==> src/rtl/shift_deser.sv <==
// Serial-in/parallel-out receiver: collects WIDTH bits (MSB- or LSB-first per word)
// and presents each completed word on a valid/ready output register.
module shift_deser #(
  parameter int WIDTH = 16,
  parameter int CNT_W = $clog2(WIDTH) + 1
) (
  input  logic             clk,
  input  logic             rst,
  input  logic             start,
  input  logic             dir,
  input  logic             bit_in,
  input  logic             bit_valid,
  input  logic             out_ready,
  output logic [WIDTH-1:0] word_out,
  output logic             out_valid,
  output logic             busy,
  output logic [CNT_W-1:0] bit_cnt,
  output logic             overrun
);

  typedef enum logic {IDLE, COLLECT} state_t;

  state_t           state_q, state_d;
  logic             dir_q, dir_d;
  logic [WIDTH-1:0] sr_q, sr_d;
  logic [CNT_W-1:0] cnt_q, cnt_d;
  logic [WIDTH-1:0] word_q, word_d;
  logic             ovalid_q, ovalid_d;
  logic             overrun_q, overrun_d;
  logic [WIDTH-1:0] shifted;
  logic             complete;

  always_comb begin
    state_d   = state_q;
    dir_d     = dir_q;
    sr_d      = sr_q;
    cnt_d     = cnt_q;
    word_d    = word_q;
    ovalid_d  = ovalid_q;
    overrun_d = overrun_q;
    complete  = 1'b0;
    shifted   = dir_q ? {bit_in, sr_q[WIDTH-1:1]} : {sr_q[WIDTH-2:0], bit_in};

    case (state_q)
      IDLE: begin
        if (start) begin
          state_d = COLLECT;
          dir_d   = dir;
          sr_d    = '0;
          cnt_d   = '0;
        end
      end
      COLLECT: begin
        if (bit_valid) begin
          sr_d = shifted;
          if (cnt_q == CNT_W'(WIDTH - 1)) begin
            complete = 1'b1;
            state_d  = IDLE;
            cnt_d    = '0;
          end else begin
            cnt_d = cnt_q + CNT_W'(1);
          end
        end
      end
      default: state_d = IDLE;
    endcase

    // A completed word either lands in the output register or, if the
    // consumer is still holding the previous one, is dropped and flagged.
    if (complete) begin
      if (!ovalid_q || out_ready) begin
        word_d   = shifted;
        ovalid_d = 1'b1;
      end else begin
        overrun_d = 1'b1;
      end
    end else if (ovalid_q && out_ready) begin
      ovalid_d = 1'b0;
    end
  end

  always_ff @(posedge clk) begin
    if (rst) begin
      state_q   <= IDLE;
      dir_q     <= 1'b0;
      sr_q      <= '0;
      cnt_q     <= '0;
      word_q    <= '0;
      ovalid_q  <= 1'b0;
      overrun_q <= 1'b0;
    end else begin
      state_q   <= state_d;
      dir_q     <= dir_d;
      sr_q      <= sr_d;
      cnt_q     <= cnt_d;
      word_q    <= word_d;
      ovalid_q  <= ovalid_d;
      overrun_q <= overrun_d;
    end
  end

  assign word_out  = word_q;
  assign out_valid = ovalid_q;
  assign busy      = (state_q == COLLECT);
  assign bit_cnt   = cnt_q;
  assign overrun   = overrun_q;

endmodule

==> config.mk <==
export PLATFORM = asap7
export DESIGN_NAME = shift_deser
export DESIGN_NICKNAME = d
export VERILOG_FILES = /design/src/rtl/shift_deser.sv
export SDC_FILE = /design/constraint.sdc
export NUM_CORES = 1
export LEC_CHECK = 0
export ABC_CLOCK_PERIOD_IN_PS = 495
export BUFFER_PORTS_ARGS = -buffer_cell BUFx2_ASAP7_75t_R
export CAP_MARGIN = 20
export CORE_MARGIN = 0.5
export CORE_UTILIZATION = 57
export CORNER = WC
export CTS_CLUSTER_DIAMETER = 50
export DETAILED_ROUTE_END_ITERATION = 10
export PLACE_DENSITY = 0.85
export SLEW_MARGIN = 15
export SYNTH_ARGS = -nofsm -noshare
export SYNTH_HDL_FRONTEND = slang
export SYNTH_SLANG_ARGS = --single-unit
==> constraint.sdc <==
# times in ps, capacitances in fF
create_clock -name clk -period 495 [get_ports clk]
set_input_delay 24.75 -clock clk [delete_from_list [all_inputs] [get_ports clk]]
set_output_delay 24.75 -clock clk [all_outputs]
set_load 2 [all_outputs]
Word-level counts from Yosys, hierarchy flattened

Index checks and enable logic that the tools add are counted.

Bitwise operators: 2
Eq/ne operators: 4
Reduce and logical (&&, ||, !) cells: 9
Mux-type cells: 18
$add $sub $neg: 1

Operators by type and width:

| cell                                                  | number |
|---|---|
| 2-to-1 mux 16 bit                                     | 3 |
| one-hot mux 16 bit (2 select lines)                   | 1 |
| 2-to-1 mux 5 bit                                      | 3 |
| one-hot mux 5 bit (2 select lines)                    | 1 |
| AND reduction 2 bit                                   | 5 |
| 2-to-1 mux 1 bit                                      | 9 |
| adder 5 x 1 -> 5 bit, second input constant           | 1 |
| equality test 5 x 4 -> 1 bit, second input constant   | 1 |
| inequality test 2 bit, second input constant          | 2 |
| inequality test 2 x 1 -> 1 bit, second input constant | 1 |
| NOT 1 bit                                             | 2 |
| one-hot mux 1 bit (2 select lines)                    | 1 |
| nonzero test 2 bit                                    | 1 |
| logical AND 1 bit                                     | 1 |
| logical NOT 1 bit                                     | 1 |
| logical OR 1 bit                                      | 1 |

Logic and storage cells: 41
Output and inout bits: 24
Bits in registers: 41
Input bits: 7

Logic depth before layout (Yosys ltp)

Gate-level depths: netlist of the first run.

Depth in word-level cells: 6
Gate-level depth with buffers: 6
Mapped depth without buffers: 4

Worst setup path after synthesis of the first run

No wires, ideal clock.

Kind: reg2reg
Start: reg cnt_q[0], in the netlist bit_cnt[0]
End: reg word_q[10], in the netlist word_out[10]
Setup time: 28.3 ps
Stages on the path, launching flop included: 6
Data required time: 466.7 ps
Slack: 91.7 ps
Period minus slack after synthesis: 403.3 ps
Data arrival time: 375.0 ps
Path buffers: 1
Cell sequence: DFFHQNx1 OR4x1 OR5x1 BUFx3 NOR2x1 OA21x2

Longest elaborated chain between the ends: 5

RTL lines:

| element                              | line | source |
|---|---|---|
| start, declared                      | 26   | `logic [CNT_W-1:0] cnt_q, cnt_d;` |
| start signal, assigned               | 95   | `cnt_q <= cnt_d;` |
| equality test 5 x 4 -> 1 bit         | 56   | `if (cnt_q == CNT_W'(WIDTH - 1)) begin` |
| 2-to-1 mux 1 bit                     | 56   |  |
| 2-to-1 mux 1 bit                     | 54   | `if (bit_valid) begin` |
| 2-to-1 mux 1 bit                     | 44   | `case (state_q)` |
| AND reduction 2 bit (no source line) | n/a  |  |
| end signal, assigned                 | 96   | `word_q <= word_d;` |
| end, declared                        | 27   | `logic [WIDTH-1:0] word_q, word_d;` |

No other way between the ends.
A chain may end at the register's enable or synchronous reset.

Worst setup path after layout of the first run

Start: reg cnt_q[0], in the netlist bit_cnt[0]
End: reg word_q[15], in the netlist word_out[15]

Same word-level chain as after synthesis.

==> results of run 1 <==
## cell usage after synthesis
cell,n,area share [%]
BUFx2,11,2.8
OAI22x1,14,7.2
AOI21x1,3,1.2
BUFx3,3,0.92
OR5x1,1,0.41
OR4x1,2,0.72
BUFx6f,3,1.5
NAND2x1,5,1.5
NAND3x1,1,0.56
AND2x2,46,14
OA21x2,19,6.8
NOR2x1,23,7.1
OR2x2,1,0.31
AND3x1,2,0.61
DFFHQNx1,41,42
OR3x1,3,0.92
INVx1,27,4.1
AO21x1,17,5.2
OA211x2,3,1.2
OAI21x1,2,0.82
## final timing paths
path	startpoint	end	slack, ps
hold reg to reg	bit_cnt[4]$_SDFFE_PP0P_	bit_cnt[4]$_SDFFE_PP0P_	80
hold / removal	rst	bit_cnt[1]$_SDFFE_PP0P_	4
setup / recovery	bit_cnt[0]$_SDFFE_PP0P_	word_out[15]$_SDFFE_PP0P_	60
setup reg to reg	bit_cnt[0]$_SDFFE_PP0P_	word_out[15]$_SDFFE_PP0P_	60
## flip-flops by register name, summed over array words and instances (netlist names)
register	flops
bit_cnt	5
sr_q	16
dir_q	1
word_out	16
out_valid	1
busy	1
overrun	1
## metal layers
layer / part of all wire (%) / vias to the layer above
M4: 8.3 / 19
M2: 41 / 980
M7: 0 / -
M1: - / 786
M6: 0 / 0
M3: 48 / 102
M5: 2.7 / 0
## power groups by stage
stage | clock network [W] | logic (W) | registers (W)
2_1_floorplan | 0 | 0.0000164 | 0.0000823
3_3_place_gp | 0 | 0.0000174 | 0.0000827
3_5_place_dp | 0 | 0.0000174 | 0.0000828
4_1_cts | 0.0000533 | 0.0000180 | 0.0000794
5_1_grt | 0.0000552 | 0.0000188 | 0.0000796
6_report | 0.0000527 | 0.0000180 | 0.0000794
## cells by family after synthesis
family	Yosys count	share of synthesized area, %
AOI/OAI and AO/OA	58	22.4
buffers and inverters	44	9.41
DFF	41	41.9
and+or+nand+nor	84	26.2
## stage by stage
step	total power, W	cells	setup WS, ps
finish	0.000150	311	59.6
detailed placement	0.000100	297	73.7
global placement	0.000100	297	78.0
floorplan	0.0000987	227	91.7
global route	0.000154	311	47.4
CTS	0.000151	311	60.6
## worst min-delay path, delay by kind of cell
family | cells | cell delay [ps]
buffers and inverters | 3 | 77
AOI/OAI and AO/OA | 1 | 15
## cell usage in the layout, fill, tap and decap left out, types with 5 or more instances in the layout
cell type and n:
NOR2x1 23, OAI22x1 14, INVx1 27, BUFx2 43, AND2x2 46, NAND2x1 5, AO21x1 17, DFFHQNx1 41
OA21x2 19
## layout make-up
| cell class | count | area [sq um] | area share [%] |
|---|---|---|---|
| clock inverter | 2 | 0.175 | 0.538 |
| clock buffer | 6 | 0.802 | 2.46 |
| inverter | 27 | 1.18 | 3.63 |
| timing repair buffer | 41 | 3.03 | 9.32 |
| sequential | 41 | 12.0 | 36.7 |
| multi-input combinational | 142 | 13.9 | 42.7 |
| tap | 52 | 1.52 | 4.66 |
==> results.yml, run 1 <==
detailed_routing:
  viasPerCell: 6.07
  vias: 1887
  route.m3.wl_microns: 198
  wl_microns: 412
  dr.first_iter.drc_count: 16
  wl_per_cell_microns: 1.32
  ant_nets: 0
  post-route-drc-count: 0
  wl_m2_microns: 167
  drtPass1Iterations: 3
  m4WireLength_microns: 34
clock_network:
  cts_setup_buffers: 0
  cts_sinks: 41
  clock_latency_ps: 83
  cts_buffers: 5
  clkSlewWorstSetupHoldPaths_ps: 62
  htreeDepth: 2
  hold_buffers: 6
  cts_tree: "built"
  clock_path_buffers: 2
  ctsResizeCount: 0
  cts_root_buf: "BUFx2"
flow_run:
  maxCapViolCount: 0
die:
  die_w_microns: 8.07
  dieArea_sq_um: 65.2
  num_io_pins: 31
  fp.dieH_microns: 8.07
  core_sq_um: 49.3
  initial_utilization_pct: 57.9
  rows: 26
global_route:
  grt_use_m2_pct: 18.5
  use_m3_pct: 15.8
  grt-ovfl-total: 0
  grt_max_degree: 33
  grt.total_usage_pct: 8.25
  grt_pass1_vias: 1731
  grt_pass1_wl_microns: 701
  busiest_layer: "M2"
  use_m4_pct: 3.53
power:
  p_int_w: 0.000112
  vdd.ir_drop.worst_uv: 1720
  p_sw_w: 0.0000379
  swShare_pct: 25.2
  p_seq_share_pct: 52.9
  p_leak_nw: 455
  power_frac_comb_pct: 12.0
  pwr-share-clk_pct: 35.1
  p_per_area_mw_per_mm2: 4620
setup_path:
  max_stage_delay_ps: 112
  path_cells: "OR4x1, OR5x1, BUFx3, NAND2x1, AND3x1"
  critical_path.slowest_cell: "DFFHQNx1"
  crit_path_end_kind: "register"
  cp-start-kind: "register"
  cp_num_buf_inv: 1
  crit_family: "simple AND/OR/NAND/NOR gates"
  worstPathRequired_ps: 555
  worst-r2r-cell-count: 5
  arrival_ps: 495
  worstSetupPathType: "reg -> reg"
  crit_path_max_fanout: 32
  crit_cells: 5
sta:
  setup_tns_ps: 0
  fmax_mhz: 2300
  rsz0062_at_grt: "no"
  holdWs_ps: 3.77
  finalCriticalPeriod_ps: 435
  tightest_slew_ps: 176
  slew_headroom_pct: 45.0
  finClkSkew_ps: 9.03
  finalSetupViolCount: 0
  hold_viol_final: 0
  maxSlewViolCount: 0
  fin_crit_sh_pct: 88.0
logic_synthesis:
  syn_inst: 227
  synth.avg_cell_area_sq_um: 0.126
  synthesis.nets: 234
  yosys_warnings: 1
  ys_ff_latch: 41
  ys_seq_area_share_pct: 41.9
  ys_types: 20
  synth_area_sq_um: 28.5
place:
  gp_congestion: 0.484
  hpwl_microns: 291
  port-buffer-count: 30
  post_dp_cell_area_sq_um: 31.1
cells_and_area:
  final_util_pct: 66.0
  postLayoutCellArea_sq_um: 32.5
  syn_to_final_growth_pct: 14.1
  nets: 265
  drive_above_1_share_pct: 45.6
  diodes: 0
  fill_cells: 258
status:
  status: "completed"
min_path:
  hp-class: "in -> reg"
  hold_path_depth: 4
Power figures use the tool's default switching activity.
==> inputs of run 2 (changes only) <==
--- a/config.mk
+++ b/config.mk
@@ -5,15 +5,17 @@
 export SDC_FILE = /design/constraint.sdc
 export NUM_CORES = 1
 export LEC_CHECK = 0
-export ABC_CLOCK_PERIOD_IN_PS = 495
+export ABC_CLOCK_PERIOD_IN_PS = 460
 export BUFFER_PORTS_ARGS = -buffer_cell BUFx2_ASAP7_75t_R
 export CAP_MARGIN = 20
 export CORE_MARGIN = 0.5
-export CORE_UTILIZATION = 57
+export CORE_UTILIZATION = 59
 export CORNER = WC
+export CTS_BUF_LIST = BUFx4_ASAP7_75t_R
 export CTS_CLUSTER_DIAMETER = 50
 export DETAILED_ROUTE_END_ITERATION = 10
-export PLACE_DENSITY = 0.85
+export PLACE_DENSITY = 0.87
+export RECOVER_POWER = 25
 export SLEW_MARGIN = 15
 export SYNTH_ARGS = -nofsm -noshare
 export SYNTH_HDL_FRONTEND = slang
==> constraint.sdc (replaced) <==
# times in ps, capacitances in fF
create_clock -name clk -period 460 [get_ports clk]
set_input_delay 23 -clock clk [delete_from_list [all_inputs] [get_ports clk]]
set_output_delay 23 -clock clk [all_outputs]
set_load 2 [all_outputs]
==> run 2 against run 1 <==
  * Maximum frequency rose by 2.9%
  * Critical path type unchanged
  * Sequential power rose by 7.9%
  * Clock power fell by 18%
  * Setup slack got worse by 23 ps
  * Core utilization rose by 3.0 points
  * Non-clock buffer count did not move
  * Final area fell by 1.0%
  * Combinational power rose by 8%
  * Flip-flop and latch count did not move
  * Final cell count fell by 0.64%
  * Clock skew fell by 3.9 ps
  * Die area fell by 3.0%
==> results.yml, run 2 (synthesis results as in run 1) <==
status:
  status: "completed"
cells_and_area:
  drive_above_1_share_pct: 45.6
  diodes: 0
  final_common_cell: "AND2x2"
  fin_cells: 309
  nets: 265
  final_cell_mix: "46 x AND2x2, 41 x DFFHQNx1, 37 x BUFx2"
  syn_to_final_growth_pct: 12.9
  fill_cells: 274
  final_util_pct: 69.0
setup_path:
  crit_path_max_fanout: 32
  arrival_ps: 502
  worst-r2r-cell-count: 5
  cp-start-kind: "register"
  worstSetupPathType: "reg -> reg"
  r2r_start: "bit_cnt[3]$_SDFFE_PP0P_"
  crit_end: "word_out[1]$_SDFFE_PP0P_"
  max_stage_delay_ps: 98
  r2r_setup_slack_ps: 37
  r2r-end: "word_out[1]$_SDFFE_PP0P_"
  crit_path_end_kind: "register"
  critical_path.slowest_cell: "DFFHQNx1"
  worstPathRequired_ps: 539
  path_cells: "OR4x1, OR5x1, BUFx3, AND2x2, OA21x2"
  startpoint: "bit_cnt[3]$_SDFFE_PP0P_"
clock_network:
  clkSlewWorstSetupHoldPaths_ps: 35
  cts_sinks: 41
  cts_tree: "built"
  htreeDepth: 2
  ctsResizeCount: 0
  clock_path_buffers: 2
  cts_buffers: 5
  clock_latency_ps: 81
  cts_root_buf: "BUFx4"
global_route:
  grt_max_degree: 36
  grt_use_m2_pct: 21.1
  grt.total_usage_pct: 8.85
  busiest_layer: "M2"
  grt_pass1_wl_microns: 684
  use_m4_pct: 2.97
  grt-ovfl-total: 0
  use_m3_pct: 16.0
  grt_pass1_vias: 1666
die:
  initial_utilization_pct: 61.1
  num_io_pins: 31
  core_sq_um: 46.7
  die_w_microns: 7.95
  rows: 25
  dieArea_sq_um: 63.2
  fp.dieH_microns: 7.95
place:
  hpwl_microns: 288
  placed_cells: 296
  gp_congestion: 0.492
  port-buffer-count: 30
sta:
  rsz0062_at_grt: "no"
  tightest_slew_ps: 165
  hold_viol_final: 0
  slew_headroom_pct: 48.4
  finalCriticalPeriod_ps: 423
  setup_tns_ps: 0
  fin_crit_sh_pct: 92.0
  maxSlewViolCount: 0
  finalSetupViolCount: 0
  finClkSkew_ps: 5.16
  fmax_mhz: 2360
power:
  p_leak_nw: 448
  power_w: 0.000148
  vdd.ir_drop.worst_uv: 1030
  p_per_area_mw_per_mm2: 4600
detailed_routing:
  wl_per_cell_microns: 1.31
  vias: 1831
  wl_microns: 406
  drtPass1Iterations: 2
  dr.first_iter.drc_count: 17
  post-route-drc-count: 0
  ant_nets: 0
  viasPerCell: 5.93
flow_run:
  maxCapViolCount: 0
min_path:
  hp-class: "in -> reg"
-- run 2: cell types whose count changed in the layout (fill, tap and decap cells not counted) --
cell	delta
INVx2	+3
BUFx24	-1
INVx5	-1
BUFx4	+5
BUFx3	+1
BUFx2	-6
INVx3	-1
-- run 2: repair_timing --
item	CTS	global route
setup buffers	0	0
hold buffers	5	0
endpoints found under the setup margin	0	0
endpoints found under the hold margin	6	0
-- run 2: how the worst min path moves through the flow --
stage | slack, ps | end | cells after the start | from
after global placement | 55 | bit_cnt[1]$_SDFFE_PP0P_ | 2 | rst
final | 5 | out_valid$_SDFFE_PP0P_ | 4 | out_ready
after floorplan | 45 | out_valid$_SDFFE_PP0P_ | 2 | out_ready
after global routing | 3 | out_valid$_SDFFE_PP0P_ | 4 | out_ready
after CTS | 5 | out_valid$_SDFFE_PP0P_ | 4 | out_ready
after detailed placement | 55 | bit_cnt[1]$_SDFFE_PP0P_ | 2 | rst
-- run 2: critical path: cells and delay by family, from the launching register on --
family	cells	cell delay, ps
buffers and inverters	1	70
DFF	1	98
AOI/OAI and AO/OA	1	36
and+or+nand+nor	3	207
-- run 2: power breakdown --
part	leakage (nW)	internal, W	total [W]	switching (W)
logic	333	0.00000857	0.0000195	0.0000106
clock network	10.4	0.0000167	0.0000430	0.0000262
registers	104	0.0000843	0.0000857	0.00000131
total	448	0.000110	0.000148	0.0000381
-- run 2: layout make-up --
class / count / area (sq um) / area share (%)
Multi-Input combinational cell: 142 / 13.9 / 43.1
Sequential cell: 41 / 12.0 / 37.1
Timing Repair Buffer: 41 / 3.05 / 9.46
Tap cell: 50 / 1.46 / 4.53
Inverter: 27 / 1.18 / 3.67
Clock buffer: 5 / 0.510 / 1.58
Clock inverter: 3 / 0.175 / 0.543
-- run 2: layer usage --
| layer | wire, microns | share of wire [%] |
|---|---|---|
| M2 | 170 | 42 |
| M3 | 188 | 46 |
| M4 | 32 | 7.9 |
| M5 | 15 | 3.7 |
| M6 | 0 | 0 |
| M7 | 0 | 0 |
-- run 2: metrics by stage --
stage	cell area (sq um)	setup WS [ps]	hold slack, ps
detailed placement	31.2	46.2	54.6
global route	32.2	24.1	2.88
global placement	31.2	48.8	55.0
floorplan	28.5	56.7	44.9
finish	32.2	37.0	5.39
CTS	32.2	41.3	5.02
==> inputs of run 3 (changes only) <==
--- a/config.mk
+++ b/config.mk
@@ -16,6 +16,7 @@
 export DETAILED_ROUTE_END_ITERATION = 10
 export PLACE_DENSITY = 0.87
 export RECOVER_POWER = 25
+export REMOVE_ABC_BUFFERS = 1
 export SLEW_MARGIN = 15
 export SYNTH_ARGS = -nofsm -noshare
 export SYNTH_HDL_FRONTEND = slang
==> run 3 against run 2 <==
  * Via count shrank 1.3%
  * Register-to-register slack gained 4 ps
  * Critical path type unchanged
  * Critical path depth is the same
  * Clock power is essentially flat
  * Flip-flop and latch count is the same
  * Core utilization is the same
  * Combinational power is essentially flat
  * Setup slack gained 4.3 ps
==> results.yml, run 3 (synthesis results as in run 1) <==
status:
  status: "completed"
detailed_routing:
  post-route-drc-count: 0
  wl_microns: 405
  wl_per_cell_microns: 1.31
  viasPerCell: 5.85
  drtPass1Iterations: 3
  dr.first_iter.drc_count: 47
  vias: 1807
  ant_nets: 0
place:
  port-buffer-count: 30
  gp_congestion: 0.522
  hpwl_microns: 279
power:
  p_leak_nw: 447
  p_seq_share_pct: 57.9
  swShare_pct: 25.7
  pwr-share-clk_pct: 28.9
  p_per_area_mw_per_mm2: 4590
  p_int_w: 0.000110
  p_sw_w: 0.0000380
  vdd.ir_drop.worst_uv: 1410
  power_frac_comb_pct: 13.2
setup_path:
  crit_path_end_kind: "register"
  worstPathRequired_ps: 538
  r2r_setup_slack_ps: 41
  crit_family: "simple AND/OR/NAND/NOR gates"
  cp_num_buf_inv: 1
  r2r_start: "bit_cnt[0]$_SDFFE_PP0P_"
  startpoint: "bit_cnt[0]$_SDFFE_PP0P_"
  arrival_ps: 497
  critical_path.slowest_cell: "DFFHQNx1"
  crit_path_max_fanout: 32
  cp-start-kind: "register"
  worstSetupPathType: "reg -> reg"
  max_stage_delay_ps: 105
  path_cells: "OR4x1, OR5x1, BUFx5, AND2x2, OA21x2"
cells_and_area:
  final_cell_mix: "46 x AND2x2, 41 x DFFHQNx1, 39 x BUFx2"
  final_common_cell: "AND2x2"
  diodes: 0
  drive_above_1_share_pct: 45.6
  final_util_pct: 69.0
  syn_to_final_growth_pct: 12.9
  fill_cells: 263
  nets: 265
global_route:
  grt_pass1_wl_microns: 681
  grt-ovfl-total: 0
  grt_use_m2_pct: 18.1
  grt_max_degree: 34
  use_m4_pct: 2.28
  use_m3_pct: 18.3
  grt_pass1_vias: 1775
  grt.total_usage_pct: 8.76
  busiest_layer: "M3"
sta:
  setup_tns_ps: 0
  finClkSkew_ps: 5.16
  rsz0062_at_grt: "no"
  tightest_slew_ps: 168
  hold_viol_final: 0
  fin_crit_sh_pct: 91.0
  maxSlewViolCount: 0
  fmax_mhz: 2390
  holdWs_ps: 5.67
  slew_headroom_pct: 47.6
  finalSetupViolCount: 0
  finalCriticalPeriod_ps: 419
clock_network:
  cts_tree: "built"
  ctsResizeCount: 0
  cts_setup_buffers: 0
  hold_buffers: 5
  clock_latency_ps: 80
  cts_root_buf: "BUFx4"
  cts_sinks: 41
  clkSlewWorstSetupHoldPaths_ps: 36
  htreeDepth: 2
  cts_buffers: 5
  clock_path_buffers: 2
die:
  fp.dieH_microns: 7.95
  initial_utilization_pct: 61.1
  num_io_pins: 31
  core_sq_um: 46.7
  die_w_microns: 7.95
  rows: 25
  dieArea_sq_um: 63.2
flow_run:
  maxCapViolCount: 0
min_path:
  hp-class: "in -> reg"
  hp-start: "out_ready"
## run 3: path summary, 6_finish.rpt
check	endpoint	cells past startpoint
setup reg to reg	word_out[8]$_SDFFE_PP0P_	5
hold reg to reg	bit_cnt[4]$_SDFFE_PP0P_	1
hold / removal	out_valid$_SDFFE_PP0P_	4
setup / recovery	word_out[8]$_SDFFE_PP0P_	5
## run 3: cell type report
class	instances	area (sq um)	share of cell area (%)
Timing Repair Buffer	41	3.05	9.46
Sequential cell	41	12.0	37.1
Clock buffer	5	0.510	1.58
Clock inverter	3	0.175	0.543
Inverter	27	1.18	3.67
Tap cell	50	1.46	4.53
Multi-Input combinational cell	142	13.9	43.1
## run 3: power groups by stage
stage	combinational [W]	clock, W	sequential, W
3_5_place_dp	0.0000188	0	0.0000890
2_1_floorplan	0.0000149	0	0.0000893
6_report	0.0000195	0.0000428	0.0000856
4_1_cts	0.0000195	0.0000436	0.0000856
5_1_grt	0.0000203	0.0000460	0.0000856
3_3_place_gp	0.0000188	0	0.0000890
## run 3: tightest hold or removal path, delay by kind of cell
family | cells | cell delay (ps)
and+or+nand+nor | 1 | 28
buffers and inverters | 2 | 43
AOI/OAI and AO/OA | 1 | 14
## run 3: through the flow
| stage | worst slack (ps) | instances | area, sq um | power (W) |
|---|---|---|---|---|
| finish | 41.3 | 309 | 32.2 | 0.000148 |
| global route | 37.1 | 309 | 32.2 | 0.000152 |
| CTS | 47.9 | 309 | 32.2 | 0.000149 |
| detailed placement | 51.5 | 296 | 31.2 | 0.000108 |
| global placement | 57.6 | 296 | 31.2 | 0.000108 |
| floorplan | -21.2 | 210 | 27.0 | 0.000104 |
## run 3: routing by layer
metal  vias up  routed length, microns
M1         786                       -
M2         927                     170
M3          72                     195
M4          22                      22
M5           0                      16
M6           0                       0
M7           -                       0
